`src/rtl/gb_cpu_interrupt_ctrl.sv`:
```
// Game Boy interrupt controller: IF/IE registers, IME sequencing, fixed-priority
// dispatch handshake with the control unit and the PC vector load.
module gb_cpu_interrupt_ctrl #(
   parameter int         NUM_INT    = 5,
   parameter logic [7:0] VEC_BASE   = 8'h40,
   parameter logic [7:0] VEC_STRIDE = 8'h08
) (
   input  logic               clk,
   input  logic               reset,
   input  logic [NUM_INT-1:0] int_req,
   input  logic               if_wr_en,
   input  logic               ie_wr_en,
   input  logic [7:0]         wr_data,
   output logic [7:0]         if_q,
   output logic [7:0]         ie_q,
   input  logic               ei,
   input  logic               di,
   input  logic               reti,
   input  logic               instr_boundary,
   output logic               dispatch_req,
   input  logic               dispatch_ack,
   output logic               write_interrupt_vector,
   output logic [7:0]         interrupt_vector,
   output logic               ime,
   output logic               wake
);

   typedef enum logic [1:0] {IME_OFF, IME_ARMED, IME_ON} ime_state_t;
   typedef enum logic [1:0] {IDLE, PENDING, VECTOR} disp_state_t;

   ime_state_t         ime_state;
   disp_state_t        disp_state;
   logic [NUM_INT-1:0] if_reg;
   logic [7:0]         ie_reg;
   logic [NUM_INT-1:0] pending;
   logic [NUM_INT-1:0] sel_mask;
   logic [7:0]         sel_vec;
   logic               sel_valid;
   logic               ack_take;
   logic [NUM_INT-1:0] clr_mask;
   logic               eff_en;

   assign pending = ie_reg[NUM_INT-1:0] & if_reg;
   assign wake    = |pending;
   assign if_q    = {{(8-NUM_INT){1'b1}}, if_reg};
   assign ie_q    = ie_reg;
   assign ime     = (ime_state == IME_ON);
   assign ack_take = (disp_state == PENDING) && dispatch_ack;
   assign clr_mask = ack_take ? sel_mask : '0;
   // ARMED here was set by an earlier EI, so the instruction after EI is checked as enabled.
   assign eff_en  = (ime_state == IME_ON) || (ime_state == IME_ARMED);

   // NOTE: every always_comb output gets a default first so no latch is inferred.
   always_comb begin
      sel_valid = 1'b0;
      sel_mask  = '0;
      sel_vec   = 8'h00;
      for (int i = NUM_INT - 1; i >= 0; i--) begin
         if (pending[i]) begin
            sel_valid   = 1'b1;
            sel_mask    = '0;
            sel_mask[i] = 1'b1;
            sel_vec     = VEC_BASE + VEC_STRIDE * 8'(i);
         end
      end
   end

   // NOTE: sequential state uses non-blocking assignments only, so all flops see pre-edge values.
   always_ff @(posedge clk) begin
      if (reset) begin
         if_reg <= '0;
         ie_reg <= 8'h00;
      end else begin
         if_reg <= ((if_wr_en ? wr_data[NUM_INT-1:0] : if_reg) & ~clr_mask) | int_req;
         if (ie_wr_en) ie_reg <= wr_data;
      end
   end

   always_ff @(posedge clk) begin
      if (reset) begin
         ime_state <= IME_OFF;
      end else if (di || dispatch_ack) begin
         ime_state <= IME_OFF;
      end else if (reti) begin
         ime_state <= IME_ON;
      end else if (ei && ime_state == IME_OFF) begin
         ime_state <= IME_ARMED;
      end else if (instr_boundary && ime_state == IME_ARMED) begin
         ime_state <= IME_ON;
      end
   end

   always_ff @(posedge clk) begin
      if (reset) begin
         disp_state             <= IDLE;
         dispatch_req           <= 1'b0;
         write_interrupt_vector <= 1'b0;
         interrupt_vector       <= 8'h00;
      end else begin
         case (disp_state)
            IDLE: begin
               if (instr_boundary && eff_en && (|pending)) begin
                  disp_state   <= PENDING;
                  dispatch_req <= 1'b1;
               end
            end
            PENDING: begin
               if (dispatch_ack) begin
                  disp_state             <= VECTOR;
                  dispatch_req           <= 1'b0;
                  write_interrupt_vector <= 1'b1;
                  // A request withdrawn before ack vectors to 0x0000.
                  interrupt_vector       <= sel_valid ? sel_vec : 8'h00;
               end
            end
            VECTOR: begin
               disp_state             <= IDLE;
               write_interrupt_vector <= 1'b0;
            end
            default: begin
               disp_state             <= IDLE;
               dispatch_req           <= 1'b0;
               write_interrupt_vector <= 1'b0;
            end
         endcase
      end
   end

endmodule

```
`config.mk`:
```
export PLATFORM = asap7
export DESIGN_NAME = gb_cpu_interrupt_ctrl
export DESIGN_NICKNAME = d
export VERILOG_FILES = /design/src/rtl/gb_cpu_interrupt_ctrl.sv
export SDC_FILE = /design/constraint.sdc
export NUM_CORES = 1
export LEC_CHECK = 0
export BUFFER_PORTS_ARGS = -buffer_cell BUFx2_ASAP7_75t_R
export CAP_MARGIN = 5
export CORE_MARGIN = 1
export CORE_UTILIZATION = 54
export CORNER = BC
export CTS_CLUSTER_SIZE = 16
export DETAILED_ROUTE_END_ITERATION = 7
export PLACE_DENSITY = 0.86
export SLEW_MARGIN = 40
export SYNTH_ARGS = -nofsm -noshare
export SYNTH_HDL_FRONTEND = slang
export SYNTH_SLANG_ARGS = --single-unit
export TNS_END_PERCENT = 50
```
`constraint.sdc`:
```
# times in ps, capacitances in fF
create_clock -name clk -period 430 [get_ports clk]
set_input_delay 43 -clock clk [delete_from_list [all_inputs] [get_ports clk]]
set_output_delay 43 -clock clk [all_outputs]
set_load 0.5 [all_outputs]
```
==> metrics.md, run 1 <==
| Metric | Value |
|---|---|
| Crit path buf inv count | 1 |
| Final TNS setup | 0 ps |
| Post-synthesis adder-cell area fraction | 0% |
| Chip Width | 7.70 microns |
| Crit Path Category | reg -> out |
| Vias per cell | 5.85 |
| HPWL Detailed | 280 microns |
| Sequential element share of the synthesized area | 38.2% |
| H-tree levels | 1 |
| Final GP Congestion | 0.487 |
| Drt initial violations | 42 |
| Hold WS | 17.3 ps |
| Cts hold-fix bufs | 0 |
| Mapped Cells | 156 |
| Die footprint | 59.3 sq um |
| Cts repair resizes | 0 |
| Reg2Reg Setup Slack | 275 ps |
| Fin. Hold Viols | 0 |
| WP data required | 387 ps |
| Hold WC Path Type | in -> reg |
| Slew HR | 74.3% |
| Via count | 1362 |
| Peak supply drop | 4.50 mV |
| Largest net degree at the start of global routing | 20 |
| XOR/XNOR share of the synthesized area | 0.914% |
| CP Cell Sequence | OAI22x1 -> OR3x1 -> BUFx2 |
| Starting Density | 57.3% |
| Unrepaired setup endpoints after global routing | no |
| Total core area | 30.6 sq um |
| Critical path's slowest cell | DFFHQNx1 |
| TritonRoute pass-1 iters | 2 |
| Share of layout cells above drive strength 1 | 41.5% |
| Hold path depth | 3 |
| Complex-gate fraction of the synthesized area | 22.3% |
| Routed WL per cell | 1.45 microns |
| Critical Path Start | if_reg[0]$_SDFF_PP0_ |
| M2 WL | 114 microns |
| Mapped Area | 17.6 sq um |
| Die height | 7.70 microns |
| Vias in the first global route | 1380 |
| FMAX | 4860 MHz |
| Routed wl M3 | 154 microns |
| IO Port Bufs | 42 |
| Crit path capture | wake |
| CP arrival | 163 ps |
| Highest metal used | M5 |
| Netlist cell types | 24 |
| Post-DRT Antenna Nets | 0 |
| Worst-path clk slew | 29 ps |
| Rows | 20 |
| Layout Nets | 216 |
| Fin. max-slew vios | 0 |
| Top delay family on crit path | flip-flops |
| CTS tree | done |
| CTS Sinks | 23 |
| Status | completed |
| Slowest stage delay, CP | 52 ps |
| Post-CTS Setup Bufs | 0 |
| Number of flip-flops in the largest register | 8 |
| CTS Buf Count | 3 |
| Largest family of logic cells by synthesized area | simple AND/OR/NAND/NOR gates |
| LEAKAGE | 0.0123 uW |
| Least-Margin Pin Slew | 82.3 ps |
| Drt drc | 0 |
| Clock latency on the worst-skew pair | 36 ps |
| M4 WL post-DR | 38 microns |
| Simple-gate share of the synthesized area | 22.3% |
| Cells on worst reg2reg path | 4 |
| Final worst-path cycle share | 47.8% |
| Min cycle time layout | 206 ps |
| Mean post-synth cell area | 0.113 sq um |
| CTS max path bufs | 2 |
| Final WL | 338 microns |
| Clock Tree Root | BUFx2 |
| FF+latch count, synth | 23 |
| Global-route wire length before repair | 545 microns |
| WP depth | 3 |
| Worst Path Max Fanout | 5 |
| GRT overflow | 0 |
| Ant diodes | 0 |
| Ports | 50 |
| Cell Pwr Density | 7900 nW/um^2 |
| Gr usage total | 7.20% |
| Worst Skew | 2.68 ps |
| CP startpoint kind | register |
| Maximum capacitance violations | 0 |
| FF-to-FF Start | if_reg[0]$_SDFF_PP0_ |
| Area grow syn2layout | 21.7% |
| Critical Path End Type | primary output |
| Synth warnings | 1 |
| Setup-failing EPs final | 0 |
| R2r endpoint | dispatch_req$_SDFFE_PP0P_ |
[metal layers]
| layer | vias up | track usage [%] |
|---|---|---|
| M7 | - | 0 |
| M6 | 0 | 0 |
| M5 | 0 | 4.40 |
| M4 | 31 | 3.60 |
| M3 | 88 | 13.8 |
| M2 | 686 | 13.6 |
| M1 | 557 | - |
[kinds of logic (layout without fill, tap and decap cells)]
kind of cell | Yosys count | in the layout
flip-flops | 23 | 23
AO/OA/AOI/OAI | 35 | 35
buffers and inverters | 52 | 84
other | 2 | 7
AND/OR/NAND/NOR | 43 | 43
XOR/XNOR | 1 | 1
[how the worst min path moves through the flow]
stage                                startpoint                                to  slack [ps]
4_1_cts                              int_req[2]              if_reg[2]$_SDFF_PP0_          17
3_3_place_gp   interrupt_vector[3]$_SDFFE_PP0P_  interrupt_vector[3]$_SDFFE_PP0P_          41
5_1_grt                              int_req[2]              if_reg[2]$_SDFF_PP0_          17
2_1_floorplan  interrupt_vector[3]$_SDFFE_PP0P_  interrupt_vector[3]$_SDFFE_PP0P_          39
6_report                             int_req[2]              if_reg[2]$_SDFF_PP0_          17
3_5_place_dp   interrupt_vector[3]$_SDFFE_PP0P_  interrupt_vector[3]$_SDFFE_PP0P_          43
[final cells by class]
class                      count  area (sq um)
clock buffer                   4         0.452
tap                           40          1.17
fill                         184          9.26
sequential                    23          6.71
multi-input combinational     79          8.00
tie                            7         0.306
inverter                      38          1.66
timing repair buffer          42          3.06
[tightest hold or removal path, stage by stage]
cell     delay, ps
BUFx2           11
INVx1            6
AOI21x1          7
[cells in the mapped netlist]
cell,n,share of area [%]
INVx1,38,9.5
DFFHQNx1,23,38
BUFx2,13,5.4
OA211x2,13,8.6
NAND2x1,11,5.5
OA21x2,9,5.2
NOR2x1,8,4.0
AND2x2,5,2.5
AO21x1,5,2.5
OR3x1,5,2.5
AND3x1,4,2.0
AOI21x1,4,2.7
OR2x2,3,1.5
AND5x1,2,1.3
OAI22x1,2,1.7
OR4x1,2,1.2
OR4x2,2,1.3
AO32x1,1,0.66
AOI211x1,1,1.0
BUFx6f,1,0.83
OR3x2,1,0.58
TIEHIx1,1,0.25
TIELOx1,1,0.25
XOR2x2,1,0.91
[through the flow]
stage                     setup slack (ps)  util (%)  total power, uW  cells  area, sq um
after detailed placement               258      68.3              121    229         20.9
after floorplan                        279         -              113    161         17.8
after global routing                   218      69.8              173    233         21.4
after global placement                 259      68.3              121    229         20.9
final                                  224      69.8              169    233         21.4
after CTS                              226      69.8              169    233         21.4
[power breakdown]
part           total, uW  switching, uW  leakage, uW  internal (uW)
Combinational       30.3           13.9      0.00819           16.4
Sequential          87.8           3.99      0.00371           83.9
Clock               50.5           25.1     0.000359           25.3
[cells in the final DEF, fill, tap and decap left out]
cell      Yosys  final
AND3x1        4      4
OR3x1         5      5
INVx1        38     38
NAND2x1      11     11
OA21x2        9      9
OA211x2      13     13
AOI211x1      1      1
AOI21x1       4      4
NOR2x1        8      8
TIEHIx1       1      3
BUFx2        13     45
XOR2x2        1      1
OR3x2         1      1
DFFHQNx1     23     23
AO21x1        5      5
AND5x1        2      2
OR4x2         2      2
OR4x1         2      2
BUFx12        0      1
OAI22x1       2      2
OR2x2         3      3
TIELOx1       1      4
AO32x1        1      1
AND2x2        5      5
Power figures use the tool's default switching activity.
==> inputs of run 2 (changes only) <==
--- a/config.mk
+++ b/config.mk
@@ -8,11 +8,11 @@
 export BUFFER_PORTS_ARGS = -buffer_cell BUFx2_ASAP7_75t_R
 export CAP_MARGIN = 5
 export CORE_MARGIN = 1
-export CORE_UTILIZATION = 54
+export CORE_UTILIZATION = 50
 export CORNER = BC
 export CTS_CLUSTER_SIZE = 16
 export DETAILED_ROUTE_END_ITERATION = 7
-export PLACE_DENSITY = 0.86
+export PLACE_DENSITY = 0.8
 export SLEW_MARGIN = 40
 export SYNTH_ARGS = -nofsm -noshare
 export SYNTH_HDL_FRONTEND = slang
==> constraint.sdc (replaced) <==
# times in ps, capacitances in fF
create_clock -name clk -period 210 [get_ports clk]
set_input_delay 21 -clock clk [delete_from_list [all_inputs] [get_ports clk]]
set_output_delay 21 -clock clk [all_outputs]
set_load 0.5 [all_outputs]
==> run 2 against run 1 <==
  * Non-clock buffer count increased by 10
  * Hold slack worse by 9.5 ps
  * Sequential power up 110%
  * Critical endpoint unchanged
  * Largest power group unchanged
  * Count of clock-buffer cells in the layout unchanged
  * Critical path type unchanged
  * Combinational power grew 120%
  * Largest cell class unchanged
  * First-iteration DRC count shrank 64%
==> metrics.md, run 2 (synthesized netlist as in run 1, its figures left out) <==
| Metric | Value |
|---|---|
| Psw | 90.4 uW (was 43.0 uW) |
| FMAX | 5500 MHz |
| Final TNS setup | 0 ps (unchanged) |
| CTS Sinks | 23 (unchanged) |
| Cell Pwr Density | 15800 nW/um^2 (was 7900 nW/um^2) |
| Worst Path Max Fanout | 5 (unchanged) |
| Combinational share of power | 18.8% (was 18.0%) |
| Starting Density | 52.6% (was 57.3%) |
| Vias in the first global route | 1369 (was 1380) |
| GRT overflow | 0 (unchanged) |
| Global-route wire length before repair | 537 microns (was 545 microns) |
| Fin. Hold Viols | 0 (unchanged) |
| Clock Tree Root | BUFx2 (unchanged) |
| Total core area | 33.4 sq um (was 30.6 sq um) |
| Via count | 1374 (was 1362) |
| Least-Margin Pin Slew | 82.8 ps (was 82.3 ps) |
| Worst-path clk slew | 29 ps (about the same) |
| Maximum capacitance violations | 0 (unchanged) |
| Status | completed (unchanged) |
| Die footprint | 62.8 sq um (was 59.3 sq um) |
| LEAKAGE | 0.0127 uW (was 0.0123 uW) |
| WP data required | 189 ps (was 387 ps) |
| CTS Buf Count | 3 (unchanged) |
| Area grow syn2layout | 26.2% (was 21.7%) |
| Fin. max-slew vios | 0 (unchanged) |
| Final GP Congestion | 0.505 (was 0.487) |
| Chip Width | 7.93 microns (was 7.70 microns) |
| Power share of the clock group | 29.9% (about the same) |
| HPWL Detailed | 269 microns (was 280 microns) |
| Ports | 50 (unchanged) |
| Critical Path End Type | primary output (unchanged) |
| CP arrival | 161 ps (was 163 ps) |
| Crit Path Category | reg -> out (unchanged) |
| Die height | 7.93 microns (was 7.70 microns) |
| Final worst-path cycle share | 86.5% |
| Gr usage total | 6.96% (was 7.20%) |
| Final WL | 338 microns (unchanged) |
| Min cycle time layout | 182 ps |
| Flop pwr share | 51.3% (was 52.1%) |
| H-tree levels | 1 (unchanged) |
| IO Port Bufs | 42 (unchanged) |
| Sw frac | 25.8% (was 25.5%) |
| Drt initial violations | 15 (was 42) |
| Worst Skew | 3.39 ps (was 2.68 ps) |
| Drt drc | 0 (unchanged) |
| TritonRoute pass-1 iters | 2 (unchanged) |
| Commonest non-fill, non-tap cell in the layout | BUFx2 (unchanged) |
| CTS tree | done (unchanged) |
| P_int | 260 uW (was 126 uW) |
| Rows | 21 (was 20) |
| Share of layout cells above drive strength 1 | 44.3% (was 41.5%) |
| Layout Nets | 226 (was 216) |
| Post-CTS Setup Bufs | 0 (unchanged) |
| CP startpoint kind | register (unchanged) |
| Vias per cell | 5.61 (was 5.85) |
| Largest net degree at the start of global routing | 20 (unchanged) |
| Cell Count Post-Placement | 231 (was 229) |
| Post-DRT Antenna Nets | 0 (unchanged) |
| Reg2Reg Setup Slack | 58 ps (was 275 ps) |
| Clock latency on the worst-skew pair | 37 ps (was 36 ps) |
| CTS max path bufs | 2 (unchanged) |
| Unrepaired setup endpoints after global routing | no (unchanged) |
| Number of flip-flops in the largest register | 8 (unchanged) |
| Peak supply drop | 8.69 mV (was 4.50 mV) |
| Routed WL per cell | 1.38 microns (was 1.45 microns) |
| Setup-failing EPs final | 0 (unchanged) |
| Hold WC Path Type | in -> reg (unchanged) |
| Post-route insts no fill | 245 (was 233) |
| Commonest cells after routing, fill and taps aside | BUFx2 (55), INVx1 (38), DFFHQNx1 (23) (was BUFx2 (45), INVx1 (38), DFFHQNx1 (23)) |
| Slew HR | 74.1% (was 74.3%) |
| Ant diodes | 0 (unchanged) |
| Cts repair resizes | 0 (unchanged) |
-- run 2: cell types whose count changed in the layout (fill, tap and decap cells not counted), sizes merged --
cell	before	now
BUF	46	56
-- run 2: final timing paths --
check	start	to	cells past startpoint
max	if_reg[0]$_SDFF_PP0_	wake	3
min	reset	interrupt_vector[5]$_SDFFE_PP0P_	3
max reg2reg	disp_state[1]$_SDFFE_PP0P_	interrupt_vector[6]$_SDFFE_PP0P_	4
min reg2reg	interrupt_vector[3]$_SDFFE_PP0P_	interrupt_vector[3]$_SDFFE_PP0P_	1
-- run 2: power groups by stage --
stage | Combinational [uW] | Sequential, uW | Clock, uW
6_report | 66.0 | 180 | 105
5_1_grt | 69.3 | 180 | 111
4_1_cts | 65.9 | 180 | 107
3_5_place_dp | 62.0 | 186 | 0
3_3_place_gp | 61.5 | 186 | 0
2_1_floorplan | 46.7 | 185 | 0
-- run 2: area by class of cell --
type                    count  area (sq um)
fillers                   195          11.2
multi-input cells          79          8.00
flip-flops and latches     23          6.71
repair buffers             52          3.79
inverters                  38          1.66
well taps                  42          1.22
clock buffers               4         0.452
tie cells                   7         0.306
-- run 2: per-stage QoR --
step / power [uW] / setup WS, ps / hold WS (ps) / utilization, % / cell area (sq um)
finish: 351 / 28.3 / 7.77 / 66.4 / 22.1
global route: 361 / 22.3 / 5.83 / 66.4 / 22.1
CTS: 352 / 27.7 / 0.297 / 66.1 / 22.1
detailed placement: 248 / 55.9 / 36.4 / 62.8 / 21.0
global placement: 247 / 59.0 / 36.6 / 62.8 / 21.0
floorplan: 232 / 58.6 / 22.7 / - / 17.8
-- run 2: worst max-delay path, stage by stage (launching register included) --
cell      delay [ps]
DFFHQNx1          52
OAI22x1           20
OR3x1             33
BUFx2             18
-- run 2: routing by layer --
layer / GRT usage (%) / share of wire [%] / wire (microns) / up-vias
M4: 3.44 / 11 / 36 / 28
M7: 0 / 0 / 0 / -
M1: - / - / - / 577
M2: 13.5 / 39 / 131 / 695
M6: 0 / 0 / 0 / 0
M5: 4.43 / 7.1 / 24 / 0
M3: 13.1 / 43 / 146 / 74
-- run 2: what timing repair did --
action	4_1_cts	5_1_grt
hold buffers	9	1
setup endpoints to repair	0	0
hold endpoints to repair	8	1
==> inputs of run 3 (changes only) <==
--- a/config.mk
+++ b/config.mk
@@ -13,6 +13,7 @@
 export CTS_CLUSTER_SIZE = 16
 export DETAILED_ROUTE_END_ITERATION = 7
 export PLACE_DENSITY = 0.8
+export SETUP_SLACK_MARGIN = 30.0
 export SLEW_MARGIN = 40
 export SYNTH_ARGS = -nofsm -noshare
 export SYNTH_HDL_FRONTEND = slang
==> run 3 against run 2 <==
  * Clock skew shrank 0.19 ps
  * Total power grew 1.7%
  * Critical path type unchanged
  * Wire length grew 2.7%
  * Sequential share of layout area shrank 0.72 points
  * Fmax grew 4.6%
  * Cell count grew 2.4%
  * Global-route usage is essentially flat
  * Highest routed layer unchanged
  * Sequential cell count is the same
  * Setup slack gained 8.0 ps
  * Final area grew 2.4%
  * First-iteration DRC count shrank 13%
  * Utilization grew 1.6 points
==> metrics.md, run 3 (synthesized netlist as in run 1, its figures left out) <==
| Metric | Value |
|---|---|
| Critical path's slowest cell | DFFHQNx1 (unchanged) |
| Final worst-path cycle share | 82.7% (was 86.5%) |
| CP Cell Sequence | OAI22x1 -> OR3x2 -> BUFx2 (was OAI22x1 -> OR3x1 -> BUFx2) |
| IO Port Bufs | 42 (unchanged) |
| Commonest cells after routing, fill and taps aside | BUFx2 (55), INVx1 (38), DFFHQNx1 (23) (unchanged) |
| Final GP Congestion | 0.505 (unchanged) |
| Post-DRT Antenna Nets | 0 (unchanged) |
| Status | completed (unchanged) |
| Layout Nets | 232 (was 226) |
| Cell Count Post-Placement | 231 (unchanged) |
| Via count | 1417 (was 1374) |
| Fin. Hold Viols | 0 (unchanged) |
| Commonest non-fill, non-tap cell in the layout | BUFx2 (unchanged) |
| FMAX | 5760 MHz (was 5500 MHz) |
| Routed WL per cell | 1.38 microns (about the same) |
| Maximum capacitance violations | 0 (unchanged) |
| H-tree levels | 1 (unchanged) |
| Peak supply drop | 8.72 mV (was 8.69 mV) |
| Least-Margin Pin Slew | 82.5 ps (was 82.8 ps) |
| Post-route insts no fill | 251 (was 245) |
| Clock latency on the worst-skew pair | 37 ps (about the same) |
| Min cycle time layout | 174 ps (was 182 ps) |
| Largest net degree at the start of global routing | 20 (unchanged) |
| Unrepaired setup endpoints after global routing | no (unchanged) |
| Worst Path Max Fanout | 5 (unchanged) |
| Drt drc | 0 (unchanged) |
| Vias per cell | 5.65 (was 5.61) |
| Total core area | 33.4 sq um (unchanged) |
| HPWL Detailed | 269 microns (unchanged) |
| Critical Path End Type | primary output (unchanged) |
| CP startpoint kind | register (unchanged) |
| GRT overflow | 0 (unchanged) |
| DP Area | 21.0 sq um (unchanged) |
| Crit path buf inv count | 1 (unchanged) |
| Starting Density | 52.6% (unchanged) |
| Final TNS setup | 0 ps (unchanged) |
| WP data required | 189 ps (about the same) |
| Number of flip-flops in the largest register | 8 (unchanged) |
| Dpl ws | 55.9 ps (unchanged) |
| Worst-path clk slew | 29 ps (about the same) |
| Slew HR | 74.2% (was 74.1%) |
| Rows | 21 (unchanged) |
| Vias in the first global route | 1379 (was 1369) |
| CTS Sinks | 23 (unchanged) |
| Final instance area | 22.7 sq um (was 22.1 sq um) |
| Share of layout cells above drive strength 1 | 46.4% (was 44.3%) |
| Die height | 7.93 microns (unchanged) |
| Setup-failing EPs final | 0 (unchanged) |
| Hold WS | 7.26 ps (was 7.77 ps) |
| Drt initial violations | 13 (was 15) |
| Hold WC Path Type | in -> reg (unchanged) |
| CTS max path bufs | 2 (unchanged) |
| Die footprint | 62.8 sq um (unchanged) |
| Crit Path Category | reg -> out (unchanged) |
| TritonRoute pass-1 iters | 2 (unchanged) |
| Ant diodes | 0 (unchanged) |
| Ports | 50 (unchanged) |
| Global-route wire length before repair | 542 microns (was 537 microns) |
| Area grow syn2layout | 29.2% (was 26.2%) |
| CTS tree | done (unchanged) |
| Chip Width | 7.93 microns (unchanged) |
| Cell Pwr Density | 15700 nW/um^2 (was 15800 nW/um^2) |
| Fin. max-slew vios | 0 (unchanged) |
| Final WL | 347 microns (was 338 microns) |
| Top delay family on crit path | flip-flops (unchanged) |
| CTS Buf Count | 3 (unchanged) |
| CP arrival | 153 ps (was 161 ps) |
| Clock Tree Root | BUFx2 (unchanged) |
| Gr usage total | 7.01% (was 6.96%) |
| Worst Skew | 3.20 ps (was 3.39 ps) |
| Worst setup margin | 36.3 ps (was 28.3 ps) |
| LEAKAGE | 0.0133 uW (was 0.0127 uW) |
| Slowest stage delay, CP | 49 ps (was 52 ps) |
-- run 3: worst register-to-register path, stage delays in order (launching register included) --
cell and delay (ps):
DFFHQNx1 58, INVx1 10, AND3x1 23, AO32x1 31, AOI21x1 9, BUFx2 14
-- run 3: path summary, 6_finish.rpt --
check                           cells after the start                                to                              from  slack, ps
worst max-delay path                                3                              wake              if_reg[1]$_SDFF_PP0_         36
worst min-delay path                                3  interrupt_vector[5]$_SDFFE_PP0P_                             reset          7
worst max register to register                      5              if_reg[2]$_SDFF_PP0_        disp_state[0]$_SDFFE_PP0P_         58
worst min register to register                      1  interrupt_vector[3]$_SDFFE_PP0P_  interrupt_vector[3]$_SDFFE_PP0P_         42
-- run 3: timing repair --
item / in CTS / in global routing
setup buffers: 1 / 5
resized for setup: 0 / 1
endpoints found under the setup margin: 1 / 1
hold buffers: 9 / 1
endpoints found under the hold margin: 8 / 1
cloned: 0 / 0
-- run 3: report_power, final --
| group | switching (uW) | total [uW] | leakage, uW | internal [uW] |
|---|---|---|---|---|
| Sequential | 6.93 | 179 | 0.00371 | 172 |
| Combinational | 31.6 | 72.3 | 0.00922 | 40.7 |
| Clock | 53.6 | 106 | 0.000359 | 51.9 |
-- run 3: final cells by class --
| class | count | area [sq um] |
|---|---|---|
| Inverter | 38 | 1.66 |
| Tap cell | 42 | 1.22 |
| Tie cell | 7 | 0.306 |
| Clock buffer | 4 | 0.452 |
| Multi-Input combinational cell | 79 | 8.02 |
| Fill cell | 196 | 10.7 |
| Sequential cell | 23 | 6.71 |
| Timing Repair Buffer | 58 | 4.32 |
-- run 3: stage by stage --
stage | total power (uW) | utilization [%]
after global placement | 247 | 62.8
after detailed placement | 248 | 62.8
after floorplan | 232 | -
after CTS | 353 | 66.4
after global routing | 366 | 68.0
final | 357 | 68.0
-- run 3: metal layers --
metal	wire [microns]	up-vias	global-route usage [%]	share of wire, %
M7	0	-	0	0
M3	151	84	13.2	44
M2	133	714	13.6	38
M5	24	0	4.43	6.9
M1	-	589	-	-
M4	37	30	3.44	11
M6	0	0	0	0
